<file path="src/rtl/capture_pkg.sv">
// Shared types and helpers for the capture packet sequencer.
package capture_pkg;

  typedef enum logic [2:0] {
    StIdle,
    StPhase,
    StData,
    StRest,
    StDone
  } cap_state_e;

  // Last path index before wrapping, for the 96-path and 48-path layouts.
  localparam logic [6:0] PATH96_MAX = 7'd95;
  localparam logic [6:0] PATH48_MAX = 7'd47;

  // Words per packet for a 2-bit length code.
  function automatic logic [11:0] decode_len(input logic [1:0] code);
    logic [11:0] n;
    case (code)
      2'd0:    n = 12'd256;
      2'd1:    n = 12'd512;
      2'd2:    n = 12'd1024;
      default: n = 12'd2048;
    endcase
    return n;
  endfunction

endpackage

</file>
<file path="src/rtl/capture_pkt_ctrl_if.sv">
// Capture controls in, packet word stream and status out.
interface capture_pkt_ctrl_if #(
  parameter int unsigned DW = 9,
  parameter int unsigned AW = 15
);
  logic          rf_capture_mode_sync;
  logic          rf_capture_start_sync;
  logic          rf_capture_again_sync;
  logic          rf_96path_en_sync;
  logic [1:0]    rf_pkt_data_length_sync;
  logic [15:0]   rf_pkt_idle_length_sync;
  logic [8:0]    rf_pktctrl_gap_sync;
  logic [8:0]    rf_pktctrl_phase_sync;
  logic [DW-1:0] adc_data;

  logic          pkt_valid;
  logic          pkt_sop;
  logic          pkt_eop;
  logic [DW-1:0] pkt_data;
  logic [6:0]    pkt_path;
  logic [AW-1:0] cap_waddr;
  logic          cap_busy;
  logic          cap_done;

  // Sequencer side: consumes controls and samples, produces the stream.
  modport master (
    input  rf_capture_mode_sync, rf_capture_start_sync, rf_capture_again_sync,
           rf_96path_en_sync, rf_pkt_data_length_sync, rf_pkt_idle_length_sync,
           rf_pktctrl_gap_sync, rf_pktctrl_phase_sync, adc_data,
    output pkt_valid, pkt_sop, pkt_eop, pkt_data, pkt_path, cap_waddr, cap_busy, cap_done
  );

  // Register-file / sink side.
  modport slave (
    output rf_capture_mode_sync, rf_capture_start_sync, rf_capture_again_sync,
           rf_96path_en_sync, rf_pkt_data_length_sync, rf_pkt_idle_length_sync,
           rf_pktctrl_gap_sync, rf_pktctrl_phase_sync, adc_data,
    input  pkt_valid, pkt_sop, pkt_eop, pkt_data, pkt_path, cap_waddr, cap_busy, cap_done
  );

endinterface

</file>
<file path="src/rtl/cap_edge_det.sv">
// Synchronous rising-edge detector. The history register resets high so a
// level already asserted when reset is released does not count as an edge.
module cap_edge_det (
  input  logic clk_i,
  input  logic rst_ni,
  input  logic d_i,
  output logic rise_o
);

  logic d_q;

  // Remember the previous sample.
  always_ff @(posedge clk_i) begin
    if (!rst_ni) begin
      d_q <= 1'b1;
    end else begin
      d_q <= d_i;
    end
  end

  assign rise_o = d_i & ~d_q;

endmodule

</file>
<file path="src/rtl/capture_pkt_ctrl.sv">
// Capture packet sequencer: frames the ADC stream into fixed-length packets
// separated by idle periods and generates capture-memory write addresses.
module capture_pkt_ctrl
  import capture_pkg::*;
#(
  parameter int unsigned DW = 9,
  parameter int unsigned AW = 15
) (
  input logic                pktctrl_clk,
  input logic                pktctrl_rstn,
  capture_pkt_ctrl_if.master bus
);

  logic start;
  logic start_rise;
  logic again_rise;

  cap_state_e    state_q;
  logic [8:0]    phase_cnt_q;
  logic [8:0]    gap_cnt_q;
  logic [11:0]   word_cnt_q;
  logic [15:0]   rest_cnt_q;
  logic [AW-1:0] addr_q;
  logic [6:0]    path_q;

  // Packet configuration captured on every DATA entry.
  logic [11:0]   len_q;
  logic [8:0]    gap_q;
  logic [15:0]   idle_q;
  logic          mode_q;
  logic          p96_q;

  logic          valid_q;
  logic          sop_q;
  logic          eop_q;
  logic [DW-1:0] data_q;
  logic [6:0]    path_out_q;
  logic [AW-1:0] waddr_q;
  logic          busy_q;
  logic          done_q;

  logic          emit;
  logic          last;
  logic          enter_data;
  logic [6:0]    path_max;

  assign start = bus.rf_capture_start_sync;

  cap_edge_det u_start_edge (
    .clk_i  (pktctrl_clk),
    .rst_ni (pktctrl_rstn),
    .d_i    (bus.rf_capture_start_sync),
    .rise_o (start_rise)
  );

  cap_edge_det u_again_edge (
    .clk_i  (pktctrl_clk),
    .rst_ni (pktctrl_rstn),
    .d_i    (bus.rf_capture_again_sync),
    .rise_o (again_rise)
  );

  // Emit / end-of-packet decode and detection of a (re)entry into DATA.
  always_comb begin
    path_max   = p96_q ? PATH96_MAX : PATH48_MAX;
    emit       = (state_q == StData) && (gap_cnt_q == '0);
    last       = emit && (word_cnt_q == len_q - 12'd1);
    enter_data = ((state_q == StPhase) && (phase_cnt_q == '0)) ||
                 ((state_q == StRest) && (rest_cnt_q == '0) && start) ||
                 (last && mode_q && (idle_q == '0) && start);
  end

  // Sequencer state, counters and registered outputs.
  always_ff @(posedge pktctrl_clk) begin
    if (!pktctrl_rstn) begin
      state_q     <= StIdle;
      phase_cnt_q <= '0;
      gap_cnt_q   <= '0;
      word_cnt_q  <= '0;
      rest_cnt_q  <= '0;
      addr_q      <= '0;
      path_q      <= '0;
      len_q       <= '0;
      gap_q       <= '0;
      idle_q      <= '0;
      mode_q      <= 1'b0;
      p96_q       <= 1'b0;
      valid_q     <= 1'b0;
      sop_q       <= 1'b0;
      eop_q       <= 1'b0;
      data_q      <= '0;
      path_out_q  <= '0;
      waddr_q     <= '0;
      busy_q      <= 1'b0;
      done_q      <= 1'b0;
    end else begin
      valid_q <= 1'b0;
      sop_q   <= 1'b0;
      eop_q   <= 1'b0;
      busy_q  <= (state_q != StIdle) && (state_q != StDone);
      done_q  <= (state_q == StDone);

      case (state_q)
        StIdle: begin
          if (start_rise) begin
            state_q     <= StPhase;
            phase_cnt_q <= bus.rf_pktctrl_phase_sync;
            addr_q      <= '0;
            path_q      <= '0;
          end
        end
        StPhase: begin
          if (phase_cnt_q == '0) begin
            state_q   <= StData;
            gap_cnt_q <= '0;
          end else begin
            phase_cnt_q <= phase_cnt_q - 9'd1;
          end
        end
        StData: begin
          if (emit) begin
            gap_cnt_q  <= gap_q;
            word_cnt_q <= word_cnt_q + 12'd1;
            valid_q    <= 1'b1;
            sop_q      <= (word_cnt_q == '0);
            eop_q      <= last;
            data_q     <= bus.adc_data;
            waddr_q    <= addr_q;
            path_out_q <= path_q;
            addr_q     <= addr_q + AW'(1);
            path_q     <= (path_q == path_max) ? 7'd0 : path_q + 7'd1;
            if (last) begin
              word_cnt_q <= '0;
              if (!mode_q) begin
                state_q <= StDone;
              end else if (idle_q == '0) begin
                // Back-to-back packets: stay in DATA while start is held.
                if (!start) state_q <= StIdle;
              end else begin
                state_q    <= StRest;
                rest_cnt_q <= idle_q - 16'd1;
              end
            end
          end else begin
            gap_cnt_q <= gap_cnt_q - 9'd1;
          end
        end
        StRest: begin
          if (rest_cnt_q == '0) begin
            state_q <= start ? StData : StIdle;
          end else begin
            rest_cnt_q <= rest_cnt_q - 16'd1;
          end
        end
        StDone: begin
          // Re-arm keeps the address running; it takes priority over stop.
          if (again_rise) begin
            state_q     <= StPhase;
            phase_cnt_q <= bus.rf_pktctrl_phase_sync;
          end else if (!start) begin
            state_q <= StIdle;
          end
        end
        default: state_q <= StIdle;
      endcase

      // gap_cnt is deliberately not cleared here: between packets it still
      // holds the reloaded gap, which adds gap cycles to the idle spacing.
      if (enter_data) begin
        word_cnt_q <= '0;
        len_q      <= decode_len(bus.rf_pkt_data_length_sync);
        gap_q      <= bus.rf_pktctrl_gap_sync;
        idle_q     <= bus.rf_pkt_idle_length_sync;
        mode_q     <= bus.rf_capture_mode_sync;
        p96_q      <= bus.rf_96path_en_sync;
      end
    end
  end

  assign bus.pkt_valid = valid_q;
  assign bus.pkt_sop   = sop_q;
  assign bus.pkt_eop   = eop_q;
  assign bus.pkt_data  = data_q;
  assign bus.pkt_path  = path_out_q;
  assign bus.cap_waddr = waddr_q;
  assign bus.cap_busy  = busy_q;
  assign bus.cap_done  = done_q;

endmodule

</file>
<file path="src/flat_wrapper.sv">
// flat-port wrapper written by rule: the top's interface ports become plain ports
module capture_pkt_ctrl_flat import capture_pkg::*;
#(
  parameter int unsigned DW = 9,
  parameter int unsigned AW = 15
)
  (pktctrl_clk, pktctrl_rstn, bus_rf_capture_mode_sync, bus_rf_capture_start_sync, bus_rf_capture_again_sync, bus_rf_96path_en_sync, bus_rf_pkt_data_length_sync, bus_rf_pkt_idle_length_sync, bus_rf_pktctrl_gap_sync, bus_rf_pktctrl_phase_sync, bus_adc_data, bus_pkt_valid, bus_pkt_sop, bus_pkt_eop, bus_pkt_data, bus_pkt_path, bus_cap_waddr, bus_cap_busy, bus_cap_done);
  capture_pkt_ctrl_if #(.DW(DW), .AW(AW)) bus_i ();
  input logic pktctrl_clk;
  input logic pktctrl_rstn;
  input wire logic [$bits(bus_i.rf_capture_mode_sync)-1:0] bus_rf_capture_mode_sync;
  input wire logic [$bits(bus_i.rf_capture_start_sync)-1:0] bus_rf_capture_start_sync;
  input wire logic [$bits(bus_i.rf_capture_again_sync)-1:0] bus_rf_capture_again_sync;
  input wire logic [$bits(bus_i.rf_96path_en_sync)-1:0] bus_rf_96path_en_sync;
  input wire logic [$bits(bus_i.rf_pkt_data_length_sync)-1:0] bus_rf_pkt_data_length_sync;
  input wire logic [$bits(bus_i.rf_pkt_idle_length_sync)-1:0] bus_rf_pkt_idle_length_sync;
  input wire logic [$bits(bus_i.rf_pktctrl_gap_sync)-1:0] bus_rf_pktctrl_gap_sync;
  input wire logic [$bits(bus_i.rf_pktctrl_phase_sync)-1:0] bus_rf_pktctrl_phase_sync;
  input wire logic [$bits(bus_i.adc_data)-1:0] bus_adc_data;
  output wire logic [$bits(bus_i.pkt_valid)-1:0] bus_pkt_valid;
  output wire logic [$bits(bus_i.pkt_sop)-1:0] bus_pkt_sop;
  output wire logic [$bits(bus_i.pkt_eop)-1:0] bus_pkt_eop;
  output wire logic [$bits(bus_i.pkt_data)-1:0] bus_pkt_data;
  output wire logic [$bits(bus_i.pkt_path)-1:0] bus_pkt_path;
  output wire logic [$bits(bus_i.cap_waddr)-1:0] bus_cap_waddr;
  output wire logic [$bits(bus_i.cap_busy)-1:0] bus_cap_busy;
  output wire logic [$bits(bus_i.cap_done)-1:0] bus_cap_done;
  assign bus_i.rf_capture_mode_sync = bus_rf_capture_mode_sync;
  assign bus_i.rf_capture_start_sync = bus_rf_capture_start_sync;
  assign bus_i.rf_capture_again_sync = bus_rf_capture_again_sync;
  assign bus_i.rf_96path_en_sync = bus_rf_96path_en_sync;
  assign bus_i.rf_pkt_data_length_sync = bus_rf_pkt_data_length_sync;
  assign bus_i.rf_pkt_idle_length_sync = bus_rf_pkt_idle_length_sync;
  assign bus_i.rf_pktctrl_gap_sync = bus_rf_pktctrl_gap_sync;
  assign bus_i.rf_pktctrl_phase_sync = bus_rf_pktctrl_phase_sync;
  assign bus_i.adc_data = bus_adc_data;
  assign bus_pkt_valid = bus_i.pkt_valid;
  assign bus_pkt_sop = bus_i.pkt_sop;
  assign bus_pkt_eop = bus_i.pkt_eop;
  assign bus_pkt_data = bus_i.pkt_data;
  assign bus_pkt_path = bus_i.pkt_path;
  assign bus_cap_waddr = bus_i.cap_waddr;
  assign bus_cap_busy = bus_i.cap_busy;
  assign bus_cap_done = bus_i.cap_done;
  capture_pkt_ctrl #(.DW(DW), .AW(AW)) u_core (.pktctrl_clk(pktctrl_clk), .pktctrl_rstn(pktctrl_rstn), .bus(bus_i));
endmodule
</file>
<file path="config.mk">
export PLATFORM = asap7
export DESIGN_NAME = capture_pkt_ctrl_flat
export DESIGN_NICKNAME = d
export VERILOG_FILES = /design/src/rtl/capture_pkg.sv /design/src/rtl/capture_pkt_ctrl_if.sv /design/src/rtl/cap_edge_det.sv /design/src/rtl/capture_pkt_ctrl.sv /design/src/flat_wrapper.sv
export SDC_FILE = /design/constraint.sdc
export NUM_CORES = 1
export LEC_CHECK = 0
export ABC_AREA = 0
export BUFFER_PORTS_ARGS = -buffer_cell BUFx2_ASAP7_75t_R
export CAP_MARGIN = 20
export CORE_UTILIZATION = 35
export CORNER = BC
export DETAILED_ROUTE_END_ITERATION = 8
export GPL_TIMING_DRIVEN = 0
export PLACE_DENSITY_LB_ADDON = 0.3
export SYNTH_ARGS = -nofsm -noshare
export SYNTH_HDL_FRONTEND = slang
export SYNTH_HIERARCHICAL = 1
export SYNTH_MINIMUM_KEEP_SIZE = 0
export SYNTH_SLANG_ARGS = --single-unit
</file>
<file path="constraint.sdc">
# times in ps, capacitances in fF
create_clock -name pktctrl_clk -period 699 [get_ports pktctrl_clk]
set_clock_uncertainty 15 [all_clocks]
set_input_delay 69.9 -clock pktctrl_clk [delete_from_list [all_inputs] [get_ports pktctrl_clk]]
set_output_delay 69.9 -clock pktctrl_clk [all_outputs]
set_load 1 [all_outputs]
</file>
# ---- Yosys cells after proc, flatten, opt, wreduce, memory -nomap -nowiden
# Index checks and enable logic that the tools add are counted.
dict set report op_classes {
  n_addsub 8
  n_eq_ne 19
  n_mux 35
  n_bitwise 5
  n_reduce_logical 32
}
# op count
set ops {}
lappend ops {{16-bit two-way mux} 5}
lappend ops {{9-bit two-way mux} 5}
lappend ops {{12-bit case mux with 3 select lines} 1}
lappend ops {{16-bit logical NOT} 2}
lappend ops {{16-bit case mux with 2 select lines} 1}
lappend ops {{16-bit by 1-bit subtractor with 16-bit output (second input constant)} 2}
lappend ops {{15-bit two-way mux} 2}
lappend ops {{15-bit case mux with 2 select lines} 1}
lappend ops {{7-bit two-way mux} 4}
lappend ops {{3-bit two-way mux} 9}
lappend ops {{9-bit case mux with 3 select lines} 1}
lappend ops {{9-bit logical NOT} 2}
lappend ops {{9-bit case mux with 2 select lines} 1}
lappend ops {{9-bit by 1-bit subtractor with 9-bit output (second input constant)} 2}
lappend ops {{15-bit by 1-bit adder with 15-bit output (second input constant)} 1}
lappend ops {{3-bit case mux with 5 select lines} 1}
lappend ops {{7-bit case mux with 2 select lines} 1}
lappend ops {{12-bit by 1-bit adder with 12-bit output (second input constant)} 1}
lappend ops {{12-bit == test} 1}
lappend ops {{12-bit logical NOT} 1}
lappend ops {{12-bit two-way mux} 1}
lappend ops {{12-bit by 1-bit subtractor with 12-bit output (second input constant)} 1}
lappend ops {{2-bit by 1-bit != test with 1-bit output (second input constant)} 5}
lappend ops {{2-bit != test (second input constant)} 5}
lappend ops {{other kinds (24)} 43}
dict set report word_totals {
  register_bits 148
  inputBits 51
  output_inout_bits 36
  elab_cells 121
}

# ---- Logic depth before layout (Yosys ltp)
# Gate-level depths: netlist (run 1).
dict set report depth {
  ltp_word 8
  depth_mapped 11
  depth_no_buf 8
}

# ---- Hierarchy
# Netlist (run 1), hierarchy kept.
# module n_inst cells_per_inst area_each_um2 seq_area_each_um2
set by_module_without_submodules {}
lappend by_module_without_submodules {capture_pkt_ctrl 1 812 104.014 40.241}
lappend by_module_without_submodules {cap_edge_det 2 4 0.642 0.292}

# ---- Worst setup path before layout (run 1)
# No wires, ideal clock.
dict set report synth_timing {
  path_type {input -> register}
  start {input port bus_rf_capture_start_sync}
  end {register u_core.addr_q[14]}
  setup_time_ps 15.0
  arrival_ps 242.0
  required_ps 669.0
  setup_slack_ps 427.0
  path_stages 8
  path_buffers 0
  path_cell_list {AND2x4 > AND4x1 > INVx1 > OA21x2 > OR4x1 > OR5x1 > XOR2x2 > AND2x2}
}
dict set report synth_between {
  elab_chain_len 3
}
# item line
set synth_lines {}
lappend synth_lines {{start: declaration} flat_wrapper.sv:12} ;# input wire logic [$bits(bus_i.rf_capture_start_sync)-1:0] bus_rf_capture_start_sync;
lappend synth_lines {{1-bit bitwise AND} cap_edge_det.sv:21} ;# assign rise_o = d_i & ~d_q;
lappend synth_lines {{2-bit by 1-bit != test with 1-bit output (no source line)} --}
lappend synth_lines {{3-bit AND reduction (no source line)} --}
lappend synth_lines {{end signal: assignment} capture_pkt_ctrl.sv:130} ;# addr_q <= addr_q + AW'(1);
lappend synth_lines {{end: declaration} capture_pkt_ctrl.sv:23} ;# logic [AW-1:0] addr_q;
# No other way between the ends.
# A chain may end at the register's enable or synchronous reset.

# ---- Final worst setup path (run 1)
dict set report layout_timing {
  start {register u_core.state_q[1]}
  end {register u_core.len_q[10]}
}
dict set report layout_between {
  elab_chain_len 7
  elab_cells_between_ends 13
  cone_classes {eq/ne (3); reduce/logical (10)}
}
# item line
set layout_lines {}
lappend layout_lines {{start: declaration} capture_pkt_ctrl.sv:18} ;# cap_state_e state_q;
lappend layout_lines {{start signal: assignment} capture_pkt_ctrl.sv:76} ;# state_q <= StIdle;
lappend layout_lines {{start signal: assignment} capture_pkt_ctrl.sv:106} ;# state_q <= StPhase;
lappend layout_lines {{start signal: assignment} capture_pkt_ctrl.sv:114} ;# state_q <= StData;
lappend layout_lines {{3-bit by 2-bit == test with 1-bit output} capture_pkt_ctrl.sv:66} ;# emit = (state_q == StData) && (gap_cnt_q == '0);
lappend layout_lines {{1-bit logical AND} capture_pkt_ctrl.sv:66}
lappend layout_lines {{1-bit logical AND} capture_pkt_ctrl.sv:67} ;# last = emit && (word_cnt_q == len_q - 12'd1);
lappend layout_lines {{1-bit logical AND (3 in a row)} capture_pkt_ctrl.sv:70} ;# (last && mode_q && (idle_q == '0) && start);
lappend layout_lines {{1-bit logical OR *} capture_pkt_ctrl.sv:69} ;# ((state_q == StRest) && (rest_cnt_q == '0) && start) ||
lappend layout_lines {{end signal: assignment} capture_pkt_ctrl.sv:171} ;# len_q <= decode_len(bus.rf_pkt_data_length_sync);
lappend layout_lines {{end: declaration} capture_pkt_ctrl.sv:27} ;# logic [11:0] len_q;
# Every way passes the cells marked *; elsewhere a longest branch is shown, timed or not.

==> results of run 1 <==
## registers in the layout (all words and copies together), names as in the netlist, 9 cells and up
register and flops:
u_core/gap_q 9, u_core/bus.pkt_data 9, u_core/phase_cnt_q 9, u_core/idle_q 16
u_core/addr_q 15, u_core/bus.cap_waddr 15, u_core/gap_cnt_q 9, u_core/rest_cnt_q 16
u_core/word_cnt_q 12
## routing by layer
layer,track usage,share of wire,up-vias
M1,-,-,3072
M2,0.1917,0.44,4238
M3,0.1471,0.46,390
M4,0.02365,0.074,57
M5,0.01630,0.020,0
M6,0,0,0
M7,0,0,-
## area by class of cell
cell class | instances | area [um^2]
fillers | 1470 | 172.7
repair buffers | 86 | 6.269
clock buffers | 20 | 3.951
well taps | 126 | 3.674
multi-input cells | 542 | 56.28
clock inverters | 12 | 2.056
flip-flops and latches | 140 | 40.82
plain buffers | 56 | 4.520
inverters | 82 | 3.674
## report_power, final
part / internal [mW] / total, mW / switching, mW
sequential: 0.453 / 0.513 / 0.0596
combinational: 0.418 / 0.850 / 0.432
clock: 0.171 / 0.314 / 0.143
total: 1.04 / 1.68 / 0.635
## stage by stage
stage / setup WS, ps / instances
2_1_floorplan: 427.0 / 820
3_3_place_gp: 388.6 / 1032
3_5_place_dp: 388.2 / 1032
4_1_cts: 406.2 / 1064
5_1_grt: 395.2 / 1064
6_report: 406.0 / 1064
## kinds of logic (layout without fill, tap and decap cells)
group	Yosys count	in the layout	synth area share
DFF	140	140	0.3877
buffers and inverters	138	256	0.07782
AOI/OAI and AO/OA	206	206	0.2250
xor gates and xnor gates	21	21	0.03199
and+or+nand+nor	315	315	0.2775
## cell usage in the layout (no fill, tap or decap), types with 7 or more instances in the layout
master,Yosys,routed
BUFx2,44,130
AO21x1,47,47
AOI21x1,17,17
AND5x1,10,10
NOR2x1,19,19
AND2x2,41,41
OAI21x1,13,13
OR3x1,37,37
OA21x2,29,29
AND4x1,25,25
XOR2x2,9,9
XNOR2x2,12,12
OR2x2,15,15
BUFx10,0,16
DFFHQNx1,140,140
BUFx3,7,7
AND3x1,41,41
INVx1,78,78
NAND2x1,95,95
OR4x1,15,15
OA211x2,69,69
## worst min path at each step
stage / startpoint / to / depth (start not counted)
2_1_floorplan: u_core/addr_q[9] / u_core/addr_q[9] / 1
3_3_place_gp: u_core/addr_q[9] / u_core/addr_q[9] / 1
3_5_place_dp: u_core/addr_q[9] / u_core/addr_q[9] / 1
4_1_cts: bus_rf_capture_again_sync / u_core/u_again_edge/d_q / 3
5_1_grt: bus_rf_capture_again_sync / u_core/u_again_edge/d_q / 3
6_report: bus_rf_capture_again_sync / u_core/u_again_edge/d_q / 3
## worst reg2reg max path, stage delays in order (launching register included)
cell	delay (ps)
DFFHQNx1	52
INVx1	21
BUFx2	29
AND3x1	34
AND4x1	29
NOR2x1	11
OA21x2	15
BUFx3	16
BUFx3	23
OR3x1	27
AOI21x1	10
==> impl_metrics.csv, run 1 <==
group,metric,value,unit
yosys,ys_types,42,
yosys,synth_flop_cell,"DFFHQNx1",
critical_path,setup.worst_path.end_class,"flip-flop",
pwr,post_route_total_power,1.677,mW
cts,worst_setup_hold_path_clk_slew,12,ps
critical_path,critical_path.max_stage_delay,52,ps
sta,clock.fmax,3413,MHz
die,die_area,374.2,um^2
min_path,worst_hold_path_type,"input pin to flip-flop",
layout,num_antenna_cells,0,
cts,cts_root_buffer,"BUFx4",
yosys,postSynthNetCount,871,
critical_path,cp_slowest_cell,"DFFHQNx1",
cts,cts_made_buffers,17,
yosys,synth-warning-count,35,
placed_design,port-buffer-count,86,
yosys,synth_cells,820,
critical_path,ff2ff_setup_slack,406,ps
layout,final_area,121.2,um^2
layout,final_core_util,0.4125,
sta,finalSetupViolCount,0,
critical_path,cp_cell_sequence,"INVx1 > BUFx2 > AND3x1 > AND4x1 > NOR2x1 > OA21x2 > BUFx3 > BUFx3 > OR3x1 > AOI21x1",
critical_path,timing_endpoint_of_the_critical_path,"u_core/len_q[10]",
drt,ant_nets,0,
drt,dr.pass1.iters,4,
pwr,leakagePower,80.23,nW
layout,syn2layout_area_growth,15.15,%
layout,final_net_count,976,
die,core_region_area,293.9,um^2
drt,drt-total-wl,2350,um
yosys,ys_async_sr_fraction,0,
cts,cts_hold_repair.buffers,0,
critical_path,cp-startpoint,"u_core/state_q[1]",
sta,grt_setup_unrepaired,"no",
yosys,synth.most_common_cell,"DFFHQNx1",
critical_path,timing.critical_path.mode_cell,"BUFx3",
layout,drive_above_1_share,0.3945,
critical_path,startpoint_of_the_worst_slack_reg_to_reg_timing_path,"u_core/state_q[1]",
drt,detail_route.wirelength.m2,1037,um
sta,worst-slew-pin-transition,73.09,ps
critical_path,timing.critical_path.from_type,"flip-flop",
drt,vias,7757,
flow_run,number_of_violations_of_the_max_capacitance_limit,0,
sta,timing.final.hold_violations,0,
cts,worst_skew_pair.late_latency,65,ps
drt,wl_per_cell,2.209,um
die,std_cell_rows,63,
grt,grt_use_total,0.07754,
die,die_width,19.34,um
drt,dr.first_iter.drc_count,248,
cts,cts-htree-levels,4,
sta,hold_slack,3.390,ps
yosys,synth-seq-area-share,0.3877,
grt,maximum_number_of_pins_on_one_net_before_global_route_repair,17,
grt,overflow,0,
critical_path,cell_family_with_most_cp_delay,"simple AND/OR/NAND/NOR gates",
critical_path,critical_path_peak_fanout,10,
yosys,yosysTopAreaCellShare,0.3877,
die,fp.dieH,19.34,um
drt,detailroute.wirelength.m4,173,um
grt,grt_first_pass_wirelength,3625,um
drt,post_drt_via_cell_ratio,7.290,
cts,cts_num_sinks,140,
critical_path,r2r.worst_path.cells,10,
yosys,syn-mean-instance-area,0.1284,um^2
critical_path,timing.rr.end,"u_core/len_q[10]",
yosys,synth_top_cells_by_area,"DFFHQNx1, NAND2x1, OA211x2, AO21x1, AND2x2",
sta,fin_crit_sh,0.4192,
critical_path,worstSetupPathDepth,10,
critical_path,timing_worst_setup_path_type,"flip-flop to flip-flop",
yosys,synth.cell_area,105.3,um^2
yosys,synth_seq_cells,140,
pwr,pwr_density_cell,13830,nW/um^2
placed_design,post_dp_cell_area,115.2,um^2
cts,post-cts-setup-buffers,0,
pwr,vdd_ir_drop_max,0.002964,V
placed_design,dpl.hpwl,1727,um
placed_design,gpl.final_weighted_congestion,0.5474,
sta,final_max_slew_viol_count,0,
critical_path,worstPathArrival,328,ps
cts,max-clock-path-buffers,2,
sta,min_period,293.0,ps
sta,setup_total_negative_slack,0,ps
run_status,outcome,"complete, no violations",
yosys,ys_top_cells_by_count,"DFFHQNx1, NAND2x1, INVx1, OA211x2, AO21x1",
drt,dr_wl_m3,1092,um
yosys,synth_area_leader_cell,"DFFHQNx1",
die,boundaryPins,87,
cts,cts.repair.resized,0,
cts,cts_tree,"built",
die,initial_core_util,0.3582,
grt,first_global_vias,7004,
sta,maxSlewHeadroom,0.7716,
drt,route.detailed.drc,0,
critical_path,crit_buf_inv,4,
critical_path,cp.required,734,ps
(Power assumes the default switching activity.)
==> run 2: changes to the inputs <==
- clock period: 699 -> 260 ps (I/O delays scaled with it)
==> impl_metrics.csv, run 2 (synthesized netlist as in run 1, its figures left out) <==
group,metric,value,unit
sta,final_max_slew_viol_count,0,
critical_path,cp_cell_sequence,"BUFx3 > AND4x2 > INVx1 > OA21x2 > OR4x1 > OR5x1 > XOR2x2 > AND2x2",
sta,min_period,267.8,ps
pwr,cellInternalPower,3.044,mW
grt,grt_first_pass_wirelength,3853,um
layout,mostFrequentLayoutCell,"BUFx2",
cts,worst_skew_pair.late_latency,64,ps
layout,mostFrequentLayoutCells,"BUFx2, DFFHQNx1, NAND2x1, INVx1, OA211x2",
placed_design,gpl.final_weighted_congestion,0.5549,
critical_path,timing_worst_setup_path_type,"flip-flop to flip-flop",
drt,dr.first_iter.drc_count,235,
drt,vias,8624,
cts,cts-htree-levels,4,
critical_path,cell_family_with_most_cp_delay,"simple AND/OR/NAND/NOR gates",
drt,route.detailed.drc,0,
layout,regArea,40.88,um^2
sta,clock.fmax,3734,MHz
sta,worst-slew-pin-transition,54.41,ps
cts,cts_tree,"built",
drt,dr_wl_m3,1233,um
drt,post_drt_via_cell_ratio,6.921,
die,boundaryPins,87,
layout,num_antenna_cells,0,
sta,grt_setup_unrepaired,"yes",
pwr,post_route_total_power,4.822,mW
placed_design,port-buffer-count,86,
layout,final.fill_count,1415,
placed_design,dpl.hpwl,1731,um
layout,final_net_count,1158,
layout,multi_input_comb_area,56.85,um^2
flow_run,number_of_violations_of_the_max_capacitance_limit,0,
run_status,failing_checks,"setup timing",
grt,maximum_number_of_pins_on_one_net_before_global_route_repair,19,
pwr,power.switching_fraction,0.3688,
critical_path,critical_path_peak_fanout,10,
sta,final_critical_path_setup_slack,-7.815,ps
critical_path,critical_path.max_stage_delay,49,ps
cts,cts_num_sinks,140,
pwr,leakagePower,93.68,nW
sta,timing.final.hold_violations,0,
pwr,sequentialPowerShare,0.285,
die,core_region_area,293.9,um^2
layout,fin_cells,1246,
min_path,worst_hold_path_type,"input pin to flip-flop",
layout,drive_above_1_share,0.5071,
critical_path,worstSetupPathDepth,8,
pwr,vdd_ir_drop_max,0.008118,V
cts,cts_made_buffers,17,
sta,finalSetupViolCount,5,
critical_path,crit_buf_inv,2,
grt,first_global_vias,7786,
cts,cts_root_buffer,"BUFx4",
drt,dr.pass1.iters,4,
drt,detailroute.wirelength.m4,199,um
die,std_cell_rows,63,
critical_path,cp.required,300,ps
grt,overflow,0,
drt,wl_per_cell,2.047,um
drt,drt-total-wl,2550,um
cts,worst_setup_hold_path_clk_slew,13,ps
pwr,power_switching,1.779,mW
pwr,pwr_density_cell,35330,nW/um^2
layout,biggestRegsByFlops,"u_core/idle_q: 16 flops, u_core/rest_cnt_q: 16 flops",
critical_path,worstPathArrival,308,ps
critical_path,cp_slowest_cell,"DFFHQNx2",
critical_path,setup.worst_path.end_class,"flip-flop",
critical_path,r2r.worst_path.cells,8,
layout,final_area,136.5,um^2
run_status,outcome,"finished, violations left",
drt,ant_nets,0,
sta,hold_slack,2.618,ps
sta,maxSlewHeadroom,0.8300,
pwr,clock_power_share,0.185,
placed_design,dp_cell_count,1032,
grt,grt_use_total,0.08209,
drt,detail_route.wirelength.m2,1053,um
die,fp.dieH,19.34,um
min_path,hold-path-cell-count,5,
die,die_area,374.2,um^2
placed_design,post_dp_cell_area,115.6,um^2
critical_path,timing.critical_path.from_type,"flip-flop",
pwr,comb_power_share,0.530,
sta,fin_crit_sh,1.030,
die,initial_core_util,0.3582,
sta,setup_total_negative_slack,-22.04,ps
cts,max-clock-path-buffers,2,
die,die_width,19.34,um
layout,syn2layout_area_growth,29.60,%
==> run 2: power groups by stage <==
stage	Combinational [mW]	Clock, mW	Sequential [mW]
after global placement	2.29	0	1.41
after CTS	2.44	0.898	1.37
after global routing	2.65	0.926	1.38
after detailed placement	2.29	0	1.41
final	2.56	0.893	1.37
after floorplan	1.97	0	1.38
==> run 2: timing repair <==
action                     CTS  global route
cloned                       1             4
resized for setup           16            17
pin swaps                    5            13
hold endpoints to repair    52             5
setup buffers               18            17
setup endpoints to repair   76            56
hold buffers               139             5
==> run 2: worst paths after layout <==
check | startpoint | slack [ps] | to
max | u_core/state_q[1] | -8 | u_core/addr_q[14]
min | bus_rf_pktctrl_gap_sync[1] | 3 | u_core/gap_q[1]
max reg2reg | u_core/state_q[1] | -8 | u_core/addr_q[14]
min reg2reg | u_core/addr_q[9] | 26 | u_core/addr_q[9]
==> run 2: layout make-up <==
type	count	share of cell area
Sequential cell	140	0.2996
Clock buffer	21	0.03216
Clock inverter	11	0.01303
Buffer	54	0.03558
Timing Repair Buffer	269	0.1488
Inverter	82	0.02735
Multi-Input combinational cell	543	0.4166
Tap cell	126	0.02692
==> run 2: tightest hold or removal path: stages <==
cell     delay (ps)
BUFx2            10
BUFx2            12
BUFx2            12
BUFx2            12
OA211x2          21
==> run 2: per-stage QoR <==
| step | setup slack [ps] | util |
|---|---|---|
| detailed placement | -25.44 | 0.3933 |
| global placement | -27.86 | 0.3933 |
| finish | -7.815 | 0.4643 |
| CTS | -8.394 | 0.4560 |
| floorplan | -2.893 | - |
| global route | -11.08 | 0.4643 |
==> run 2: routing by layer <==
metal,vias up,global-route usage,part of all wire
M1,3438,-,-
M2,4670,0.1933,0.41
M3,451,0.1624,0.48
M4,65,0.02344,0.078
M5,0,0.02084,0.025
M6,0,0,0
M7,-,0,0
==> run 3: changes to the inputs <==
- clock period: 260 -> 240 ps (I/O delays scaled with it)
==> impl_metrics.csv, run 3 (synthesized netlist as in run 1, its figures left out) <==
group,metric,value,unit
cts,cts_num_sinks,140,
placed_design,port-buffer-count,86,
die,std_cell_rows,63,
pwr,leakagePower,104.5,nW
drt,dr.pass1.iters,4,
critical_path,critical_path_peak_fanout,6,
run_status,outcome,"finished, violations left",
grt,grt_use_total,0.08379,
layout,mostFrequentLayoutCell,"BUFx2",
sta,clock.fmax,3714,MHz
placed_design,dp_cell_count,1032,
critical_path,timing_worst_setup_path_type,"flip-flop to flip-flop",
die,die_area,374.2,um^2
layout,fin_cells,1310,
cts,worst_skew_pair.late_latency,66,ps
sta,fin_crit_sh,1.122,
pwr,vdd_ir_drop_max,0.01065,V
layout,drive_above_1_share,0.5380,
grt,first_global_vias,8284,
placed_design,gpl.final_weighted_congestion,0.5680,
grt,maximum_number_of_pins_on_one_net_before_global_route_repair,19,
cts,cts-htree-levels,4,
sta,timing.final.hold_violations,0,
critical_path,timing.critical_path.from_type,"flip-flop",
layout,final_net_count,1222,
drt,vias,8808,
critical_path,worstPathArrival,308,ps
cts,cts_root_buffer,"BUFx4",
drt,ant_nets,0,
critical_path,setup.worst_path.end_class,"flip-flop",
layout,num_antenna_cells,0,
grt,grt_first_pass_wirelength,3983,um
run_status,failing_checks,"setup timing",
drt,post_drt_via_cell_ratio,6.724,
cts,cts_tree,"built",
placed_design,post_dp_cell_area,115.9,um^2
sta,final_critical_path_setup_slack,-29.28,ps
cts,max-clock-path-buffers,2,
placed_design,dpl.hpwl,1673,um
min_path,worst_hold_path_type,"input pin to flip-flop",
drt,drt-total-wl,2572,um
die,die_width,19.34,um
sta,min_period,269.3,ps
drt,dr.first_iter.drc_count,153,
cts,worst_setup_hold_path_clk_slew,15,ps
drt,wl_per_cell,1.963,um
critical_path,critical_path.max_stage_delay,39,ps
layout,mostFrequentLayoutCells,"BUFx2, DFFHQNx1, NAND2x1, INVx1, OA211x2",
die,initial_core_util,0.3582,
sta,setup_total_negative_slack,-1279,ps
critical_path,cp_cell_sequence,"BUFx6f > INVx4 > OR5x1 > BUFx3 > BUFx6f > NOR2x2 > AND4x2 > OA21x2 > BUFx6f > OA21x2 > OA21x2",
pwr,pwr_density_cell,37800,nW/um^2
die,boundaryPins,87,
grt,overflow,0,
layout,final_area,145.5,um^2
placed_design,detailedPlace.worstSlack,-46.92,ps
layout,syn2layout_area_growth,38.16,%
flow_run,number_of_violations_of_the_max_capacitance_limit,0,
critical_path,cp.required,279,ps
die,fp.dieH,19.34,um
sta,finalSetupViolCount,75,
sta,final_max_slew_viol_count,0,
sta,worst-slew-pin-transition,57.98,ps
layout,biggestRegsByFlops,"u_core/idle_q: 16 flops, u_core/rest_cnt_q: 16 flops",
sta,grt_setup_unrepaired,"yes",
sta,maxSlewHeadroom,0.8188,
cts,cts_made_buffers,17,
critical_path,cp_slowest_cell,"DFFHQNx1",
die,core_region_area,293.9,um^2
drt,route.detailed.drc,0,
-- run 3: cell count changes in the layout (fill, tap and decap cells not counted), sizes merged --
cell,previous run,this run
BUF,344,403
CKINVDC,3,11
INV,90,86
OA21,30,31
-- run 3: area by class of cell --
class / count / area (um^2)
clock inverters: 15 / 4.243
repair buffers: 332 / 26.59
fillers: 1478 / 148.5
inverters: 82 / 3.732
plain buffers: 54 / 5.482
well taps: 126 / 3.674
flip-flops and latches: 140 / 40.88
clock buffers: 17 / 3.368
multi-input cells: 544 / 57.50
-- run 3: critical path: cells and delay by family (launching register included) --
family	cells	cell delay (ps)
AO/OA/AOI/OAI	3	58
buffers and inverters	5	70
flip-flops	1	39
AND/OR/NAND/NOR	3	72
-- run 3: repair_timing --
item                                    in CTS  in global routing
hold endpoints to repair                    56                  1
endpoints found under the setup margin      81                 85
resized for setup                           66                 17
gates cloned                                 9                  2
setup buffers                               59                 13
pin swaps                                   49                  9
hold buffers                               164                  1
-- run 3: per-layer routing --
layer  wire length [um]  share of wire  global-route usage
M7                    0              0                   0
M6                    0              0                   0
M5                   87          0.034             0.02394
M4                  171          0.066             0.01919
M3                 1277           0.50              0.1758
M2                 1036           0.40              0.1873
-- run 3: final timing paths --
| check | startpoint | end | slack, ps | cells past startpoint |
|---|---|---|---|---|
| setup reg to reg | u_core/state_q[0] | u_core/rest_cnt_q[6] | -29 | 11 |
| hold reg to reg | u_core/addr_q[9] | u_core/addr_q[9] | 26 | 1 |
| setup / recovery | u_core/state_q[0] | u_core/rest_cnt_q[6] | -29 | 11 |
| hold / removal | bus_adc_data[3] | u_core/bus.pkt_data[3] | 2 | 5 |
-- run 3: where the power goes --
part / leakage, nW / internal, mW / total (mW) / switching, mW
clock network: 5.13 / 0.469 / 0.968 / 0.499
logic: 76.3 / 1.65 / 3.05 / 1.41
registers: 23.1 / 1.32 / 1.48 / 0.160
-- run 3: per-stage QoR --
step	power [mW]	hold slack [ps]	utilization
floorplan	3.656	3.362	-
global placement	4.018	24.49	0.3943
detailed placement	4.021	24.53	0.3943
CTS	5.406	0.3318	0.4878
global route	5.656	0.05155	0.4949
finish	5.499	2.137	0.4949
